This run uses the IHP SG13G2 PDK with a modified .lib file. The gates' delay, capacitance and power values were changed, so the results differ from those of the original IHP SG13G2. The other PDK files (.lef, .gds, wire RC) are unchanged.

## src/rtl/qam16_integrate_slicer_pkg.sv

```systemverilog
// Shared QAM16 level constants and types for the integrate/slice block and
// the de-symbol mapper downstream.
package qam16_integrate_slicer_pkg;

    typedef logic signed [3:0] qam_lvl_t;

    localparam qam_lvl_t QAM_LVL_M3 = 4'sb1101;
    localparam qam_lvl_t QAM_LVL_M1 = 4'sb1111;
    localparam qam_lvl_t QAM_LVL_P1 = 4'sb0001;
    localparam qam_lvl_t QAM_LVL_P3 = 4'sb0011;

endpackage

```

## src/rtl/qam16_slice4.sv

```systemverilog
// Combinational 4-level slicer: compares a symbol sum against +/-thr_i.
// Ties resolve upward except at -thr_i, which stays at -1.
module qam16_slice4
    import qam16_integrate_slicer_pkg::*;
#(
    parameter int W = 10
) (
    input  logic signed [W-1:0] s_i,
    input  logic signed [W-1:0] thr_i,
    output qam_lvl_t            lvl_o
);

    logic signed [W-1:0] neg_thr;

    always_comb begin
        neg_thr = -thr_i;
        if (s_i >= thr_i)       lvl_o = QAM_LVL_P3;
        else if (!s_i[W-1])     lvl_o = QAM_LVL_P1;
        else if (s_i >= neg_thr) lvl_o = QAM_LVL_M1;
        else                    lvl_o = QAM_LVL_M3;
    end

endmodule

```

## src/rtl/qam16_integrate_slicer.sv

```systemverilog
// Integrate-and-dump downsampler with per-rail 4-level slicing for QAM16 RX.
// Define SLICER_ERR_EN to add registered slicer-error outputs err_i/err_q.
module qam16_integrate_slicer
    import qam16_integrate_slicer_pkg::*;
#(
    parameter  int W_IN       = 8,
    parameter  int SPS        = 4,
    parameter  int LEVEL_UNIT = 16,
    localparam int W_ACC      = W_IN + $clog2(SPS)
) (
    input  logic                    clk,
    input  logic                    rst_n,
    input  logic                    in_valid,
    input  logic signed [W_IN-1:0]  i_in,
    input  logic signed [W_IN-1:0]  q_in,
    input  logic                    sym_sync,
    output logic signed [3:0]       i_down,
    output logic signed [3:0]       q_down,
    output logic                    sym_valid
`ifdef SLICER_ERR_EN
    ,
    output logic signed [W_ACC:0]   err_i,
    output logic signed [W_ACC:0]   err_q
`endif
);

    localparam int                    PH_W    = $clog2(SPS);
    localparam logic [PH_W-1:0]       PH_LAST = PH_W'(SPS - 1);
    localparam logic signed [W_ACC-1:0] THR   = W_ACC'(2 * LEVEL_UNIT * SPS);

    logic [PH_W-1:0]          phase_q, phase_d;
    logic signed [W_ACC-1:0]  acc_i_q, acc_i_d, acc_q_q, acc_q_d;
    logic signed [W_ACC-1:0]  smp_i, smp_q, sum_i, sum_q;
    qam_lvl_t                 lvl_i, lvl_q;
    qam_lvl_t                 down_i_q, down_i_d, down_q_q, down_q_d;
    logic                     sv_q, sv_d;
    logic                     dump;

    qam16_slice4 #(.W(W_ACC)) u_slice_i (.s_i(sum_i), .thr_i(THR), .lvl_o(lvl_i));
    qam16_slice4 #(.W(W_ACC)) u_slice_q (.s_i(sum_q), .thr_i(THR), .lvl_o(lvl_q));

    always_comb begin
        smp_i    = W_ACC'(i_in);
        smp_q    = W_ACC'(q_in);
        sum_i    = acc_i_q + smp_i;
        sum_q    = acc_q_q + smp_q;
        phase_d  = phase_q;
        acc_i_d  = acc_i_q;
        acc_q_d  = acc_q_q;
        down_i_d = down_i_q;
        down_q_d = down_q_q;
        sv_d     = 1'b0;
        dump     = 1'b0;
        if (in_valid) begin
            // A sync sample restarts the symbol even on the would-be dump phase.
            if (sym_sync || phase_q == '0) begin
                phase_d = PH_W'(1);
                acc_i_d = smp_i;
                acc_q_d = smp_q;
            end else if (phase_q == PH_LAST) begin
                phase_d  = '0;
                dump     = 1'b1;
                sv_d     = 1'b1;
                down_i_d = lvl_i;
                down_q_d = lvl_q;
            end else begin
                phase_d = phase_q + PH_W'(1);
                acc_i_d = sum_i;
                acc_q_d = sum_q;
            end
        end
    end

    always_ff @(posedge clk or negedge rst_n) begin
        if (!rst_n) begin
            phase_q  <= '0;
            acc_i_q  <= '0;
            acc_q_q  <= '0;
            down_i_q <= QAM_LVL_M3;
            down_q_q <= QAM_LVL_M3;
            sv_q     <= 1'b0;
        end else begin
            phase_q  <= phase_d;
            acc_i_q  <= acc_i_d;
            acc_q_q  <= acc_q_d;
            down_i_q <= down_i_d;
            down_q_q <= down_q_d;
            sv_q     <= sv_d;
        end
    end

    assign i_down    = down_i_q;
    assign q_down    = down_q_q;
    assign sym_valid = sv_q;

`ifdef SLICER_ERR_EN
    localparam logic signed [W_ACC:0] UNIT = (W_ACC+1)'(LEVEL_UNIT * SPS);

    logic signed [W_ACC:0] err_i_q, err_i_d, err_q_q, err_q_d;

    function automatic logic signed [W_ACC:0] lvl_scale(input qam_lvl_t l);
        logic signed [W_ACC:0] l_ext;
        l_ext = (W_ACC+1)'(l);
        return l_ext * UNIT;
    endfunction

    always_comb begin
        err_i_d = err_i_q;
        err_q_d = err_q_q;
        if (dump) begin
            err_i_d = (W_ACC+1)'(sum_i) - lvl_scale(lvl_i);
            err_q_d = (W_ACC+1)'(sum_q) - lvl_scale(lvl_q);
        end
    end

    always_ff @(posedge clk or negedge rst_n) begin
        if (!rst_n) begin
            err_i_q <= '0;
            err_q_q <= '0;
        end else begin
            err_i_q <= err_i_d;
            err_q_q <= err_q_d;
        end
    end

    assign err_i = err_i_q;
    assign err_q = err_q_q;
`endif

endmodule
```

## config.mk

```make
export PLATFORM = ihp-sg13g2
export DESIGN_NAME = qam16_integrate_slicer
export DESIGN_NICKNAME = d
export VERILOG_FILES = /design/src/rtl/qam16_integrate_slicer_pkg.sv /design/src/rtl/qam16_slice4.sv /design/src/rtl/qam16_integrate_slicer.sv
export SDC_FILE = /design/constraint.sdc
export NUM_CORES = 1
export LEC_CHECK = 0
export ABC_CLOCK_PERIOD_IN_PS = 1000
export BUFFER_PORTS_ARGS = -buffer_cell sg13g2_buf_2
export CORE_MARGIN = 17
export CORE_UTILIZATION = 40
export DETAILED_ROUTE_END_ITERATION = 7
export HOLD_SLACK_MARGIN = 0.02
export LIB_FILES = /design/modified/sg13g2_stdcell_typ_1p20V_25C.lib
export PLACE_DENSITY = 0.63
export SYNTH_ARGS = -nofsm -noshare
export SYNTH_HDL_FRONTEND = slang
export SYNTH_SLANG_ARGS = --single-unit
```

## constraint.sdc

```tcl
create_clock -name clk -period 1 [get_ports clk]
set_input_delay 0.2 -clock clk [delete_from_list [all_inputs] [get_ports clk]]
set_output_delay 0.2 -clock clk [all_outputs]
set_load 0.01 [all_outputs]
```

## ihp-sg13g2_excerpts/config.mk

```make
# Some lines of ihp-sg13g2/config.mk
# A value set with ?= is a default, which the design's own settings replace.
export DONT_USE_CELLS += \
sg13g2_lgcp_1 \
sg13g2_sighold \
sg13g2_slgcp_1 \
sg13g2_dfrbp_2
export IO_PLACER_V ?= Metal2
export IO_PLACER_H ?= Metal3
export CORE_MARGIN ?= 17.5
export PLACE_DENSITY ?= 0.65
export MIN_ROUTING_LAYER    ?= Metal2
export MAX_ROUTING_LAYER    ?= Metal5
```

## ihp-sg13g2_excerpts/tech.lef

```lef
# Some lines of ihp-sg13g2/lef/sg13g2_tech.lef
LAYER Metal1
  TYPE ROUTING ;
  DIRECTION HORIZONTAL ;
  PITCH 0.42 ;
  WIDTH 0.16 ;
END Metal1
LAYER Metal2
  TYPE ROUTING ;
  DIRECTION VERTICAL ;
  PITCH 0.48 ;
  WIDTH 0.20 ;
END Metal2
LAYER Metal3
  TYPE ROUTING ;
  DIRECTION HORIZONTAL ;
  PITCH 0.42 ;
  WIDTH 0.20 ;
END Metal3
LAYER Metal4
  TYPE ROUTING ;
  DIRECTION VERTICAL ;
  PITCH 0.48 ;
  WIDTH 0.20 ;
END Metal4
LAYER Metal5
  TYPE ROUTING ;
  DIRECTION HORIZONTAL ;
  PITCH 0.42 ;
  WIDTH 0.20 ;
END Metal5
# Some lines of ihp-sg13g2/lef/sg13g2_stdcell.lef
SITE CoreSite
  CLASS CORE ;
  SIZE 0.48 BY 3.78 ;
END CoreSite
```

## ihp-sg13g2_excerpts/setRC.tcl

```tcl
# Some lines of ihp-sg13g2/setRC.tcl
# kohm/um and pF/um, for estimates until the routed wires are extracted.
set_layer_rc -layer Metal2 -resistance 2.53519E-03 -capacitance 1.69121E-04
set_layer_rc -layer Metal3 -resistance 1.54329E-03 -capacitance 1.82832E-04
set_layer_rc -layer Metal4 -resistance 6.31424E-04 -capacitance 1.66454E-04
set_layer_rc -layer Metal5 -resistance 6.84051E-04 -capacitance 8.57431E-05
set_wire_rc -signal -resistance 2.07259E-03 -capacitance 1.73072E-04
set_wire_rc -clock -resistance 2.48603E-03 -capacitance 1.44812E-04
```

## ihp-sg13g2_excerpts/modified/cells.lib

```liberty
/* modified .lib: these are not the original PDK's values */
/* Excerpt of the modified library that the flow read. It holds, for a selection of cell families,
   the type with the most instances after synthesis of run 1. It also covers part of the worst setup
   path after synthesis of run 1. Some of that path's arcs have their delay table, with only the
   index points near the path's slews and loads. Of an arc's conditions, only those that set its
   delay on the path are kept. The other tables are samples, cut to their first index points. Other
   cells, attributes and tables are omitted. */
/* /design/modified/sg13g2_stdcell_typ_1p20V_25C.lib (modified) */
library (sg13g2_stdcell_typ_1p20V_25C) {
  delay_model : table_lookup;
  capacitive_load_unit (1,pf);
  leakage_power_unit : "1pW";
  time_unit : "1ns";
  voltage_unit : "1V";
  nom_voltage : 1.2;
  power_lut_template (POWER_7x7ds1) {
    variable_1 : input_transition_time;
    variable_2 : total_output_net_capacitance;
  }
  lu_table_template (TIMING_DELAY_7x7ds1) {
    variable_1 : input_net_transition;
    variable_2 : total_output_net_capacitance;
  }
  power_lut_template (passive_POWER_7x1ds1) {
    variable_1 : input_transition_time;
  }
  cell (sg13g2_a21oi_1) {
    area : 9.072;
    cell_leakage_power : 99.595;
    pin (Y) {
      direction : "output";
      function : "!((A1*A2)+B1)";
      internal_power () {
        related_pin : "B1";
        rise_power (POWER_7x7ds1) {
          index_1 ("0.0186, 0.0966, 0.174");
          index_2 ("0.001, 0.0234, 0.039");
          values ( \
            "0.00134492, 0.00161325, 0.0015885", \
            "0.00130927, 0.00146401, 0.00149281", \
            "0.00140162, 0.0014181, 0.00145378" \
          );
        }
      }
    }
    pin (A1) {
      direction : "input";
      capacitance : 0.00277281;
    }
    pin (A2) {
      direction : "input";
      capacitance : 0.00280553;
    }
    pin (B1) {
      direction : "input";
      capacitance : 0.00264803;
    }
  }
  cell (sg13g2_a221oi_1) {
    area : 14.5152;
    pin (Y) {
      direction : "output";
      function : "!((A1*A2)+(B1*B2)+C1)";
      timing () {
        related_pin : "B2";
        timing_sense : negative_unate;
        timing_type : combinational;
        when : "(A1 * !A2 * B1 * !C1)";
        cell_fall (TIMING_DELAY_7x7ds1) {
          index_1 ("0.0186, 0.0966");
          index_2 ("0.001, 0.0234");
          values ( \
            "0.0314286, 0.0910709", \
            "0.0504043, 0.114736" \
          );
        }
      }
    }
    pin (A1) {
      direction : "input";
      capacitance : 0.00272923;
    }
    pin (A2) {
      direction : "input";
      capacitance : 0.00276227;
    }
    pin (B1) {
      direction : "input";
      capacitance : 0.00269057;
    }
    pin (B2) {
      direction : "input";
      capacitance : 0.00277894;
    }
    pin (C1) {
      direction : "input";
      capacitance : 0.00262743;
    }
  }
  cell (sg13g2_and2_1) {
    area : 9.072;
    cell_leakage_power : 178.893;
    pin (X) {
      direction : "output";
      function : "(A*B)";
      timing () {
        related_pin : "A";
        timing_sense : positive_unate;
        timing_type : combinational;
        cell_rise (TIMING_DELAY_7x7ds1) {
          index_1 ("0.0186, 0.0966, 0.174");
          index_2 ("0.001, 0.0234");
          values ( \
            "0.0570158, 0.116171", \
            "0.084699, 0.144691", \
            "0.102865, 0.163568" \
          );
        }
      }
    }
    pin (A) {
      direction : "input";
      capacitance : 0.00175437;
    }
    pin (B) {
      direction : "input";
      capacitance : 0.00174992;
    }
  }
  cell (sg13g2_buf_1) {
    area : 7.2576;
    cell_leakage_power : 103.698;
    pin (X) {
      direction : "output";
      function : "A";
    }
    pin (A) {
      direction : "input";
      capacitance : 0.00201442;
    }
  }
  cell (sg13g2_buf_2) {
    area : 9.072;
    pin (X) {
      direction : "output";
      function : "A";
      timing () {
        related_pin : "A";
        timing_sense : positive_unate;
        timing_type : combinational;
        cell_fall (TIMING_DELAY_7x7ds1) {
          index_1 ("0.0186, 0.0966");
          index_2 ("0.001, 0.0468");
          values ( \
            "0.0451753, 0.0907003", \
            "0.0720232, 0.11851" \
          );
        }
      }
    }
    pin (A) {
      direction : "input";
      capacitance : 0.00233114;
    }
  }
  cell (sg13g2_dfrbpq_1) {
    area : 48.9888;
    cell_leakage_power : 719.828;
    pin (Q) {
      direction : "output";
      function : "IQ";
      timing () {
        related_pin : "CLK";
        timing_sense : non_unate;
        timing_type : rising_edge;
        cell_rise (TIMING_DELAY_7x7ds1) {
          index_1 ("0.0186, 0.0966");
          index_2 ("0.001, 0.0234");
          values ( \
            "0.110982, 0.157305", \
            "0.137657, 0.184388" \
          );
        }
      }
    }
    pin (CLK) {
      direction : "input";
      capacitance : 0.00285277;
      internal_power () {
        rise_power (passive_POWER_7x1ds1) {
          index_1 ("0.0186, 0.0966, 0.174");
          values ( \
            "0.0123724, 0.0119398, 0.0119693" \
          );
        }
      }
    }
    pin (D) {
      direction : "input";
      capacitance : 0.00146221;
    }
    pin (RESET_B) {
      direction : "input";
      capacitance : 0.00523926;
    }
    ff (IQ,IQN) {
      clear : "RESET_B'";
      clocked_on : "CLK";
      next_state : "D";
    }
  }
  cell (sg13g2_inv_1) {
    area : 5.4432;
    cell_leakage_power : 114.036;
    pin (Y) {
      direction : "output";
      function : "!(A)";
      timing () {
        related_pin : "A";
        timing_sense : negative_unate;
        timing_type : combinational;
        cell_rise (TIMING_DELAY_7x7ds1) {
          index_1 ("0.0186, 0.0966");
          index_2 ("0.001, 0.0234");
          values ( \
            "0.0121332, 0.0500892", \
            "0.0235017, 0.0751536" \
          );
        }
      }
    }
    pin (A) {
      direction : "input";
      capacitance : 0.00252336;
    }
  }
  cell (sg13g2_mux2_1) {
    area : 18.144;
    cell_leakage_power : 305.46;
    pin (X) {
      direction : "output";
      function : "(!S*A0)+(S*A1)";
      timing () {
        related_pin : "S";
        timing_sense : negative_unate;
        timing_type : combinational;
        when : "(A0 * !A1)";
        cell_fall (TIMING_DELAY_7x7ds1) {
          index_1 ("0.0186, 0.0966, 0.174");
          index_2 ("0.001, 0.0234");
          values ( \
            "0.108113, 0.159654", \
            "0.134154, 0.185638", \
            "0.150747, 0.202139" \
          );
        }
      }
    }
    pin (A0) {
      direction : "input";
      capacitance : 0.00230786;
    }
    pin (A1) {
      direction : "input";
      capacitance : 0.00239423;
    }
    pin (S) {
      direction : "input";
      capacitance : 0.00419176;
    }
  }
  cell (sg13g2_nand2_1) {
    area : 7.2576;
    cell_leakage_power : 140.555;
    pin (Y) {
      direction : "output";
      function : "!(A*B)";
      timing () {
        related_pin : "A";
        timing_sense : negative_unate;
        timing_type : combinational;
        cell_rise (TIMING_DELAY_7x7ds1) {
          index_1 ("0.0186, 0.0966");
          index_2 ("0.001, 0.0234, 0.039");
          values ( \
            "0.0136308, 0.0521162, 0.0780576", \
            "0.0262234, 0.0777078, 0.104575" \
          );
        }
      }
    }
    pin (A) {
      direction : "input";
      capacitance : 0.00271277;
    }
    pin (B) {
      direction : "input";
      capacitance : 0.00279943;
    }
  }
  cell (sg13g2_nor2_1) {
    area : 7.2576;
    cell_leakage_power : 110.288;
    pin (Y) {
      direction : "output";
      function : "!(A+B)";
    }
    pin (A) {
      direction : "input";
      capacitance : 0.00218929;
    }
    pin (B) {
      direction : "input";
      capacitance : 0.00210172;
    }
  }
  cell (sg13g2_nor3_1) {
    area : 9.072;
    pin (Y) {
      direction : "output";
      function : "!(A+B+C)";
      timing () {
        related_pin : "C";
        timing_sense : negative_unate;
        timing_type : combinational;
        cell_rise (TIMING_DELAY_7x7ds1) {
          index_1 ("0.0186, 0.0966");
          index_2 ("0.001, 0.0234");
          values ( \
            "0.0395784, 0.18425", \
            "0.0575482, 0.20543" \
          );
        }
      }
    }
    pin (A) {
      direction : "input";
      capacitance : 0.00216791;
    }
    pin (B) {
      direction : "input";
      capacitance : 0.00217603;
    }
    pin (C) {
      direction : "input";
      capacitance : 0.00208711;
    }
  }
  cell (sg13g2_o21ai_1) {
    area : 9.072;
    cell_leakage_power : 113.976;
    pin (Y) {
      direction : "output";
      function : "!((A1+A2)*B1)";
      timing () {
        related_pin : "A1";
        timing_sense : negative_unate;
        timing_type : combinational;
        cell_rise (TIMING_DELAY_7x7ds1) {
          index_1 ("0.0186, 0.0966");
          index_2 ("0.001, 0.0234");
          values ( \
            "0.0648363, 0.216918", \
            "0.0924879, 0.248351" \
          );
        }
      }
      internal_power () {
        related_pin : "B1";
        rise_power (POWER_7x7ds1) {
          index_1 ("0.0186, 0.0966");
          index_2 ("0.001, 0.0234");
          values ( \
            "0.001519, 0.00197964", \
            "0.00138144, 0.00176794" \
          );
        }
      }
    }
    pin (A1) {
      direction : "input";
      capacitance : 0.0032704;
    }
    pin (A2) {
      direction : "input";
      capacitance : 0.00324038;
    }
    pin (B1) {
      direction : "input";
      capacitance : 0.00311334;
    }
  }
  cell (sg13g2_or2_1) {
    area : 9.072;
    pin (X) {
      direction : "output";
      function : "(A+B)";
      timing () {
        related_pin : "A";
        timing_sense : positive_unate;
        timing_type : combinational;
        cell_fall (TIMING_DELAY_7x7ds1) {
          index_1 ("0.0186, 0.0966");
          index_2 ("0.001, 0.0234");
          values ( \
            "0.0612007, 0.103868", \
            "0.0805781, 0.123788" \
          );
        }
      }
    }
    pin (A) {
      direction : "input";
      capacitance : 0.00227125;
    }
    pin (B) {
      direction : "input";
      capacitance : 0.00211335;
    }
  }
  cell (sg13g2_or4_1) {
    area : 14.5152;
    cell_leakage_power : 151.413;
    pin (X) {
      direction : "output";
      function : "(A+B+C+D)";
    }
    pin (A) {
      direction : "input";
      capacitance : 0.00238082;
    }
    pin (B) {
      direction : "input";
      capacitance : 0.00229738;
    }
    pin (C) {
      direction : "input";
      capacitance : 0.00226724;
    }
    pin (D) {
      direction : "input";
      capacitance : 0.00219171;
    }
  }
  cell (sg13g2_tiehi) {
    area : 7.2576;
    cell_leakage_power : 91.1638;
    pin (L_HI) {
      direction : "output";
      function : "1";
    }
  }
}
```

Results with the modified .lib:
==> After elaboration in Yosys (flattened, before gate mapping) <==
Cells that the tools add are included.
{ "totals": {"ff_bits": 31, "word_cells": 35} }
{ "op_classes": {"bitwise": 1, "n_reduce_logical": 4, "addsub": 3, "muxes": 15, "eq_ne": 2, "magnitude_cmp": 4} }
{ "op_table": {"columns": ["op", "n"], "rows": [
  ["10-bit two-way mux", 4],
  ["10-bit by 8-bit adder with 10-bit output", 2],
  ["10-bit by 8-bit >= comparator with 1-bit output, second input constant", 2],
  ["10-bit by 9-bit >= comparator with 1-bit output, second input constant", 2],
  ["4-bit two-way mux", 4],
  ["2-bit two-way mux", 4],
  ["1-bit two-way mux", 3],
  ["3-bit AND reduction", 1],
  ["2-bit by 1-bit adder with 2-bit output, second input constant", 1],
  ["2-bit == test, second input constant", 1],
  ["2-bit logical NOT", 1],
  ["2-bit inequality test, second input constant", 1],
  ["2-bit AND reduction", 1],
  ["1-bit logical OR", 1],
  ["1-bit inverter", 1]
]} }

==> Logic depth before layout (Yosys ltp) <==
Gate-level depths: netlist of run 1.
{ "depth": {"word_depth": 5, "depth_mapped": 9, "mapped_depth_nobuf": 8} }

==> Cells and area by module <==
From an unflattened synthesis of run 1, not the netlist that was laid out.
{ "hier_totals": {"hier_cells": 545, "area_unflattened_um2": 6565.7} }
{ "by_module_without_submodules": {"columns": ["mod", "seq_area_each_um2", "cells_each", "instances", "area_each_um2"], "rows": [
  ["qam16_integrate_slicer", 1518.7, 351, 1, 4737.0],
  ["qam16_slice4", 0.0, 97, 2, 914.4]
]} }

==> Least setup slack after synthesis of run 1 <==
No wires, ideal clock.
{ "synth_path": {"kind": "input-to-reg", "from": "input i_in[2]", "to": "register acc_i_q[6]", "n_path_buf": 1, "path_slack_ns": 0.012, "arrival_time_ns": 0.899, "stages": 8, "path_cell_list": "buf_2 o21ai_1 a221oi_1 or2_1 a221oi_1 mux2_1 nor3_1 a221oi_1"} }
{ "synth_between": {"elab_chain_len": 3} }
{ "synth_rtl": {"columns": ["element", "line_no", "text"], "rows": [
  ["start: declaration", "qam16_integrate_slicer.sv:14", "input logic signed [W_IN-1:0] i_in,"],
  ["10-bit by 8-bit adder with 10-bit output", "qam16_integrate_slicer.sv:45", "sum_i = acc_i_q + smp_i;"],
  ["10-bit two-way mux", "qam16_integrate_slicer.sv:60", "end else if (phase_q == PH_LAST) begin"],
  ["10-bit two-way mux", "qam16_integrate_slicer.sv:56", "if (sym_sync || phase_q == '0) begin"],
  ["end signal: assignment", "qam16_integrate_slicer.sv:84", "acc_i_q <= acc_i_d;"],
  ["end: declaration", "qam16_integrate_slicer.sv:32", "logic signed [W_ACC-1:0] acc_i_q, acc_i_d, acc_q_q, acc_q_d;"]
]} }
No other way between the ends. The select of a mux whose other input is x is not followed.
A chain may end at the register's enable or synchronous reset.

==> Final worst setup path of run 1 <==
{ "layout_path": {"from": "register acc_q_q[0]", "to": "register acc_q_q[9]"} }
{ "layout_between": {"elab_chain_len": 3} }
{ "layout_rtl": {"columns": ["element", "line_no", "text"], "rows": [
  ["start: declaration", "qam16_integrate_slicer.sv:32", null],
  ["start signal: assignment", "qam16_integrate_slicer.sv:85", "acc_q_q <= acc_q_d;"],
  ["10-bit by 8-bit adder with 10-bit output", "qam16_integrate_slicer.sv:46", "sum_q = acc_q_q + smp_q;"],
  ["10-bit two-way mux", "qam16_integrate_slicer.sv:60", null],
  ["10-bit two-way mux", "qam16_integrate_slicer.sv:56", null]
]} }
No other way between the ends. The select of a mux whose other input is x is not followed.

==> Cells and area after synthesis of run 1, for the excerpt's cell types <==
{ "synth_cells_by_type": {"columns": ["cell_type", "n", "total_area_um2"], "rows": [
  ["o21ai_1", 45, 408.2],
  ["nor2_1", 40, 290.3],
  ["a21oi_1", 36, 326.6],
  ["nand2_1", 34, 246.8],
  ["dfrbpq_1", 27, 1322.7],
  ["buf_1", 25, 181.4],
  ["inv_1", 23, 125.2],
  ["nor3_1", 18, 163.3],
  ["a221oi_1", 17, 246.8],
  ["and2_1", 11, 99.8],
  ["mux2_1", 5, 90.7],
  ["or4_1", 4, 58.1],
  ["buf_2", 2, 18.1],
  ["or2_1", 2, 18.1],
  ["tiehi", 1, 7.3],
  ["types not in the excerpt (17)", 99, 1059.4],
  ["all cells", 389, 4662.8]
]} }

==> Cell delays on the worst setup path before layout of run 1 <==
No wires, ideal clock.
{ "synth_launch": {"kind": "input-to-reg", "input_arrival_ns": 0.2000} }
{ "synth_arcs": {"columns": ["cell_type", "arc", "edges", "input_transition_ns", "fanout", "load_cap_pF", "arc_delay_ns"], "rows": [
  ["buf_2", "A->X", "fall->fall", 0.0000, 10, 0.0282, 0.0657],
  ["o21ai_1", "A1->Y", "fall->rise", 0.0405, 2, 0.0057, 0.1046],
  ["a221oi_1", "B2->Y", "rise->fall", 0.0949, 3, 0.0077, 0.0691],
  ["or2_1", "A->X", "fall->fall", 0.0576, 2, 0.0053, 0.0791],
  ["a221oi_1", "A1->Y", "fall->rise", 0.0230, 5, 0.0160, 0.1526],
  ["mux2_1", "S->X", "rise->fall", 0.1674, 1, 0.0020, 0.1517],
  ["nor3_1", "C->Y", "fall->rise", 0.0255, 1, 0.0027, 0.0522],
  ["a221oi_1", "C1->Y", "rise->fall", 0.0556, 1, 0.0015, 0.0242]
]} }
{ "synth_path_end": {"arrival_time_ns": 0.8992, "required_ns": 0.9110, "path_slack_ns": 0.0118} }

Results with the modified .lib:
==> results.json, run 1 <==
{
  "grt_overflow_total": 0,
  "switching_power_mw": 1.724,
  "dpl-instance-area_um2": 5264,
  "dr.pass1.iters": 4,
  "antenna_found_initial": 0,
  "clock_latency_ns": 0.15,
  "synth_xor_area_share_pct": 0,
  "core_area_um2": 11380,
  "cp.required_ns": 1.06,
  "taps": 0,
  "synth-seq-area-share_pct": 28.37,
  "ir_drop_mv": 12.90,
  "final-max-slew-violation-count": 0,
  "power.leakage_nw": 585.4,
  "drv_fanout": 0,
  "clock_sinks": 27,
  "vias": 2997,
  "reg2reg_depth": 7,
  "num_rows": 28,
  "diodes": 0,
  "synthMuxAreaShare_pct": 1.946,
  "final.period_utilization_pct": 93.56,
  "ctsHoldBuffers": 0,
  "cts_buffers": 5,
  "cp-start-kind": "register",
  "crit_type": "reg2reg",
  "routed_wl_um": 10210,
  "fmaxAchievable_mhz": 1069,
  "grt_max_degree": 9,
  "die_w_um": 142.0,
  "skew_ns": 0.005392,
  "htreeDepth": 2,
  "path_clk_slew_ns": 0.04,
  "arrival_ns": 1.00,
  "postRouteAntennaNets": 0,
  "cap_viol_max_count": 0,
  "die_h_um": 142.0,
  "critPathCaptureType": "register",
  "status": "complete, no violations",
  "grt_use_total_pct": 6.990,
  "fin_crit_ns": 0.9356,
  "drt-initial-drc-count": 260,
  "utilization_pct": 47.32,
  "drive_gt1_share_pct": 11.40,
  "min_path_type": "in2reg",
  "drc": 0,
  "p_per_area_nw_per_um2": 908.7,
  "yosys_warnings": 1,
  "synth_comb_area_leader": "simple AND/OR/NAND/NOR gates",
  "tritoncts": "done",
  "nNetsFinal": 486,
  "area_growth_pct": 15.49,
  "crit_fanout": 5,
  "finalHoldViolCount": 0,
  "syn_avg_cell_area_um2": 11.99,
  "synthCells": 389,
  "synth_compound_area_share_pct": 25.72,
  "layout.cells.non_filler": 465,
  "grt_pass1_vias": 2927,
  "mostFrequentLayoutCells": "buf_1, o21ai_1, nor2_1, a21oi_1, nand2_1",
  "synthFlopType": "dfrbpq_1",
  "internal_power_mw": 3.169,
  "ctsLongestPathBuffers": 2,
  "hold_depth": 2,
  "via_per_inst": 6.445,
  "synth-seq-cells": 27,
  "setup_violations": 0,
  "gp_congestion": 0.4704,
  "grt_pass1_wl_um": 16730,
  "io_buffers": 26,
  "maxSlewHeadroom_pct": 86.21,
  "synth.cell_area_um2": 4663,
  "combinationalPowerShare_pct": 40.0,
  "seqPwrFrac_pct": 51.1,
  "die_area_um2": 20160,
  "routedWlPerCell_um": 21.95,
  "initial_core_util_pct": 40.98,
  "worstMarginPinSlew_ns": 0.3458,
  "dp_cells": 457,
  "p_clk_share_pct": 8.9,
  "synth.distinct_cells": 32,
  "place_hpwl_um": 7988,
  "p_total_mw": 4.894,
  "io_pins": 29,
  "final_common_cell": "buf_1",
  "cts_root_buf": "buf_4",
  "synthSimpleGateAreaFrac_pct": 36.54,
  "swShare_pct": 35.24,
  "postLayoutCellArea_um2": 5385
}
worst paths after layout:
kind                         endpoint  slack, ns       start
max reg2reg                acc_q_q[9]       0.06  acc_q_q[0]
max in group asynchronous  acc_q_q[2]       0.55       rst_n
min in group asynchronous  acc_i_q[8]       0.21       rst_n
max                        acc_q_q[9]       0.06  acc_q_q[0]
min reg2reg                 q_down[1]       0.21   q_down[1]
min                        acc_i_q[5]       0.18     i_in[5]
state kept, by name, indices dropped and copies added, names as in the netlist:
register / cells
acc_i_q: 10
acc_q_q: 10
i_down: 2
phase_q: 2
q_down: 2
sym_valid: 1
metal layers:
layer | global-route usage, % | wire length (µm)
Metal5 | 0 | 0
Metal4 | 0 | 453
Metal3 | 10.54 | 4228
Metal2 | 18.31 | 5524
logic make-up (layout without fill, tap and decap cells):
| logic type | Yosys count | after routing |
|---|---|---|
| muxes | 5 | 5 |
| other | 1 | 2 |
| buffers and inverters | 51 | 126 |
| AOI/OAI and AO/OA | 116 | 116 |
| and+or+nand+nor | 189 | 189 |
| DFF | 27 | 27 |
synth_stat cells (2+ instances only):
cell	number	area [µm²]
o21ai_1	45	408.2
nor2_1	40	290.3
a21oi_1	36	326.6
nand2_1	34	246.8
nand3_1	33	299.4
dfrbpq_1	27	1323
buf_1	25	181.4
inv_1	23	125.2
nor3_1	18	163.3
a221oi_1	17	246.8
a21o_1	12	152.4
and2_1	11	99.79
nand2b_1	11	99.79
nand4_1	7	76.20
nor2b_1	7	63.50
nor4_1	7	76.20
a22oi_1	6	65.09
and3_1	5	63.50
mux2_1	5	90.72
or4_1	4	58.06
buf_2	2	18.14
nand3b_1	2	25.40
nor4_2	2	43.55
or2_1	2	18.14
power groups by stage:
stage | combinational, mW | clock [mW] | sequential, mW
floorplan | 1.38 | 0 | 2.36
CTS | 1.94 | 0.454 | 2.49
detailed placement | 1.93 | 0 | 2.51
finish | 1.96 | 0.436 | 2.50
global route | 2.24 | 0.498 | 2.56
global placement | 1.88 | 0 | 2.51
worst max-delay path: stages, from the launching register on:
cell and delay (ns):
dfrbpq_1 0.15, a21o_1 0.08, a221oi_1 0.12, nor4_2 0.07, nor4_1 0.16, o21ai_1 0.11
o21ai_1 0.12, a221oi_1 0.06
what timing repair did:
action	4_1_cts	5_1_grt
endpoints found under the setup margin	0	8
setup buffers	0	2
gates resized for setup	0	6
area by class of cell:
cell class,count,area (µm²)
Clock buffer,6,87.09
Fill cell,742,5995
Inverter,23,125.2
Tie cell,2,14.52
Sequential cell,27,1328
Multi-Input combinational cell,310,3008
Timing Repair Buffer,97,821.9
metrics by stage:
| stage | worst slack, ns | TNS (ns) | hold WS (ns) |
|---|---|---|---|
| floorplan | 0.01180 | 0 | 0.1927 |
| global placement | -0.01776 | -0.02515 | 0.1987 |
| detailed placement | -0.02432 | -0.04094 | 0.2059 |
| CTS | 0.06294 | 0 | 0.1704 |
| global route | -0.04103 | -0.04103 | 0.1738 |
| finish | 0.06445 | 0 | 0.1789 |
(Power assumes the default switching activity.)
==> run 2, diff against run 1 <==
==> constraint.sdc (replaced) <==
create_clock -name clk -period 1 [get_ports clk]
set_input_delay 0.15 -clock clk [delete_from_list [all_inputs] [get_ports clk]]
set_output_delay 0.15 -clock clk [all_outputs]
set_load 0.01 [all_outputs]
Results with the modified .lib:
==> run 2 against run 1 <==
Cell count down 2.6%. Routed wire length decreased by 2.0%. Final area down 2.2%. Sequential share of layout area grew 0.58 points. Combinational power about the same. Total power shrank 1.1%. Critical endpoint is now acc_q_q[7].
==> results.json, run 2 (synthesis results as in run 1) <==
{
  "status": "complete, no violations",
  "finalHoldViolCount": 0,
  "fin_tns_setup_ns": 0,
  "internal_power_mw": 3.138,
  "grt_pass1_vias": 2872,
  "holdWs_ns": 0.1361,
  "antenna_found_initial": 0,
  "crit_type": "reg2reg",
  "cp.required_ns": 1.06,
  "ctsHoldBuffers": 0,
  "final_common_cell": "buf_1",
  "arrival_ns": 1.00,
  "vias": 2883,
  "drv_fanout": 0,
  "fin_crit_ns": 0.9414,
  "cts_root_buf": "buf_4",
  "via_per_inst": 6.364,
  "drt-initial-drc-count": 197,
  "die_area_um2": 20160,
  "die_h_um": 142.0,
  "clock_sinks": 27,
  "drive_gt1_share_pct": 11.92,
  "place_hpwl_um": 7832,
  "grt_use_total_pct": 6.996,
  "area_growth_pct": 13.00,
  "clock_latency_ns": 0.14,
  "ctsLongestPathBuffers": 2,
  "hold_depth": 3,
  "maxSlewHeadroom_pct": 92.59,
  "mostFrequentLayoutCells": "buf_1, o21ai_1, nor2_1, a21oi_1",
  "rsz0062_at_grt": "yes",
  "p_per_area_nw_per_um2": 918.8,
  "initial_core_util_pct": 40.98,
  "cp-start-kind": "register",
  "grt_max_degree": 9,
  "reg2reg_slack_ns": 0.06,
  "power.leakage_nw": 596.1,
  "ir_drop_mv": 8.913,
  "worstMarginPinSlew_ns": 0.1858,
  "crit_fanout": 5,
  "tritoncts": "done",
  "critPathCaptureType": "register",
  "die_w_um": 142.0,
  "p_clk_share_pct": 8.8,
  "fmaxAchievable_mhz": 1062,
  "htreeDepth": 2,
  "min_path_type": "in2reg",
  "setup_violations": 0,
  "dr.pass1.iters": 4,
  "p_total_mw": 4.841,
  "grt_overflow_total": 0,
  "switching_power_mw": 1.703,
  "nNetsFinal": 474,
  "num_rows": 28,
  "taps": 0,
  "swShare_pct": 35.18,
  "combinationalPowerShare_pct": 39.9,
  "cts_buffers": 5,
  "diodes": 0,
  "core_area_um2": 11380,
  "final.period_utilization_pct": 94.14,
  "skew_ns": 0.008122,
  "gp_congestion": 0.4708,
  "drc": 0,
  "io_pins": 29,
  "cap_viol_max_count": 0,
  "grt_pass1_wl_um": 16700,
  "final-max-slew-violation-count": 0,
  "seqPwrFrac_pct": 51.3,
  "routedWlPerCell_um": 22.09,
  "path_clk_slew_ns": 0.04,
  "biggestRegsByFlops": "acc_i_q: 10 flops, acc_q_q: 10 flops",
  "routed_wl_um": 10010,
  "io_buffers": 26,
  "postRouteAntennaNets": 0,
  "reg2reg_depth": 9
}
[run 2: layout make-up]
class                      count  area, µm²
tie                            2      14.52
inverter                      23      125.2
timing repair buffer          85      694.9
fill                         752       6111
clock buffer                   6      87.09
multi-input combinational    310       3017
sequential                    27       1330
[run 2: through the flow]
stage / area [µm²] / setup WS [ns] / instances / util, %
6_report: 5269 / 0.05856 / 453 / 46.30
5_1_grt: 5269 / -0.02495 / 453 / 46.30
4_1_cts: 5198 / 0.03281 / 448 / 45.68
3_5_place_dp: 5111 / -0.01412 / 442 / 44.91
3_3_place_gp: 5111 / 0.002864 / 442 / 44.91
2_1_floorplan: 4670 / 0.06180 / 390 / -
[run 2: power groups by stage]
stage / Combinational, mW / Sequential [mW] / Clock [mW]
floorplan: 1.38 / 2.36 / 0
global placement: 1.82 / 2.49 / 0
detailed placement: 1.87 / 2.49 / 0
CTS: 1.88 / 2.47 / 0.448
global route: 2.21 / 2.53 / 0.484
finish: 1.93 / 2.49 / 0.424
[run 2: path summary, 6_finish.rpt]
path | startpoint | to
max | acc_q_q[0] | acc_q_q[7]
min | i_in[0] | acc_i_q[0]
max reg2reg | acc_q_q[0] | acc_q_q[7]
min reg2reg | q_down[1] | q_down[1]
max in group asynchronous | rst_n | q_down[2]
min in group asynchronous | rst_n | acc_i_q[8]
[run 2: layer usage]
layer   share of wire (%)  routed length (µm)  track usage, %
Metal2                 53                5349           17.87
Metal3                 43                4323           10.89
Metal4                3.3                 334               0
Metal5                  0                   0               0
[run 2: critical path, cell delays in order (launching register included)]
cell	delay [ns]
dfrbpq_2	0.14
and3_1	0.11
a221oi_1	0.02
buf_2	0.07
nor4_2	0.15
nor4_2	0.08
buf_2	0.07
o21ai_1	0.12
a21oi_1	0.06
a221oi_1	0.05
[run 2: repair_timing]
| item | CTS | global route |
|---|---|---|
| setup endpoints to repair | 0 | 9 |
| gates resized for setup | 0 | 9 |
| setup buffers | 0 | 5 |
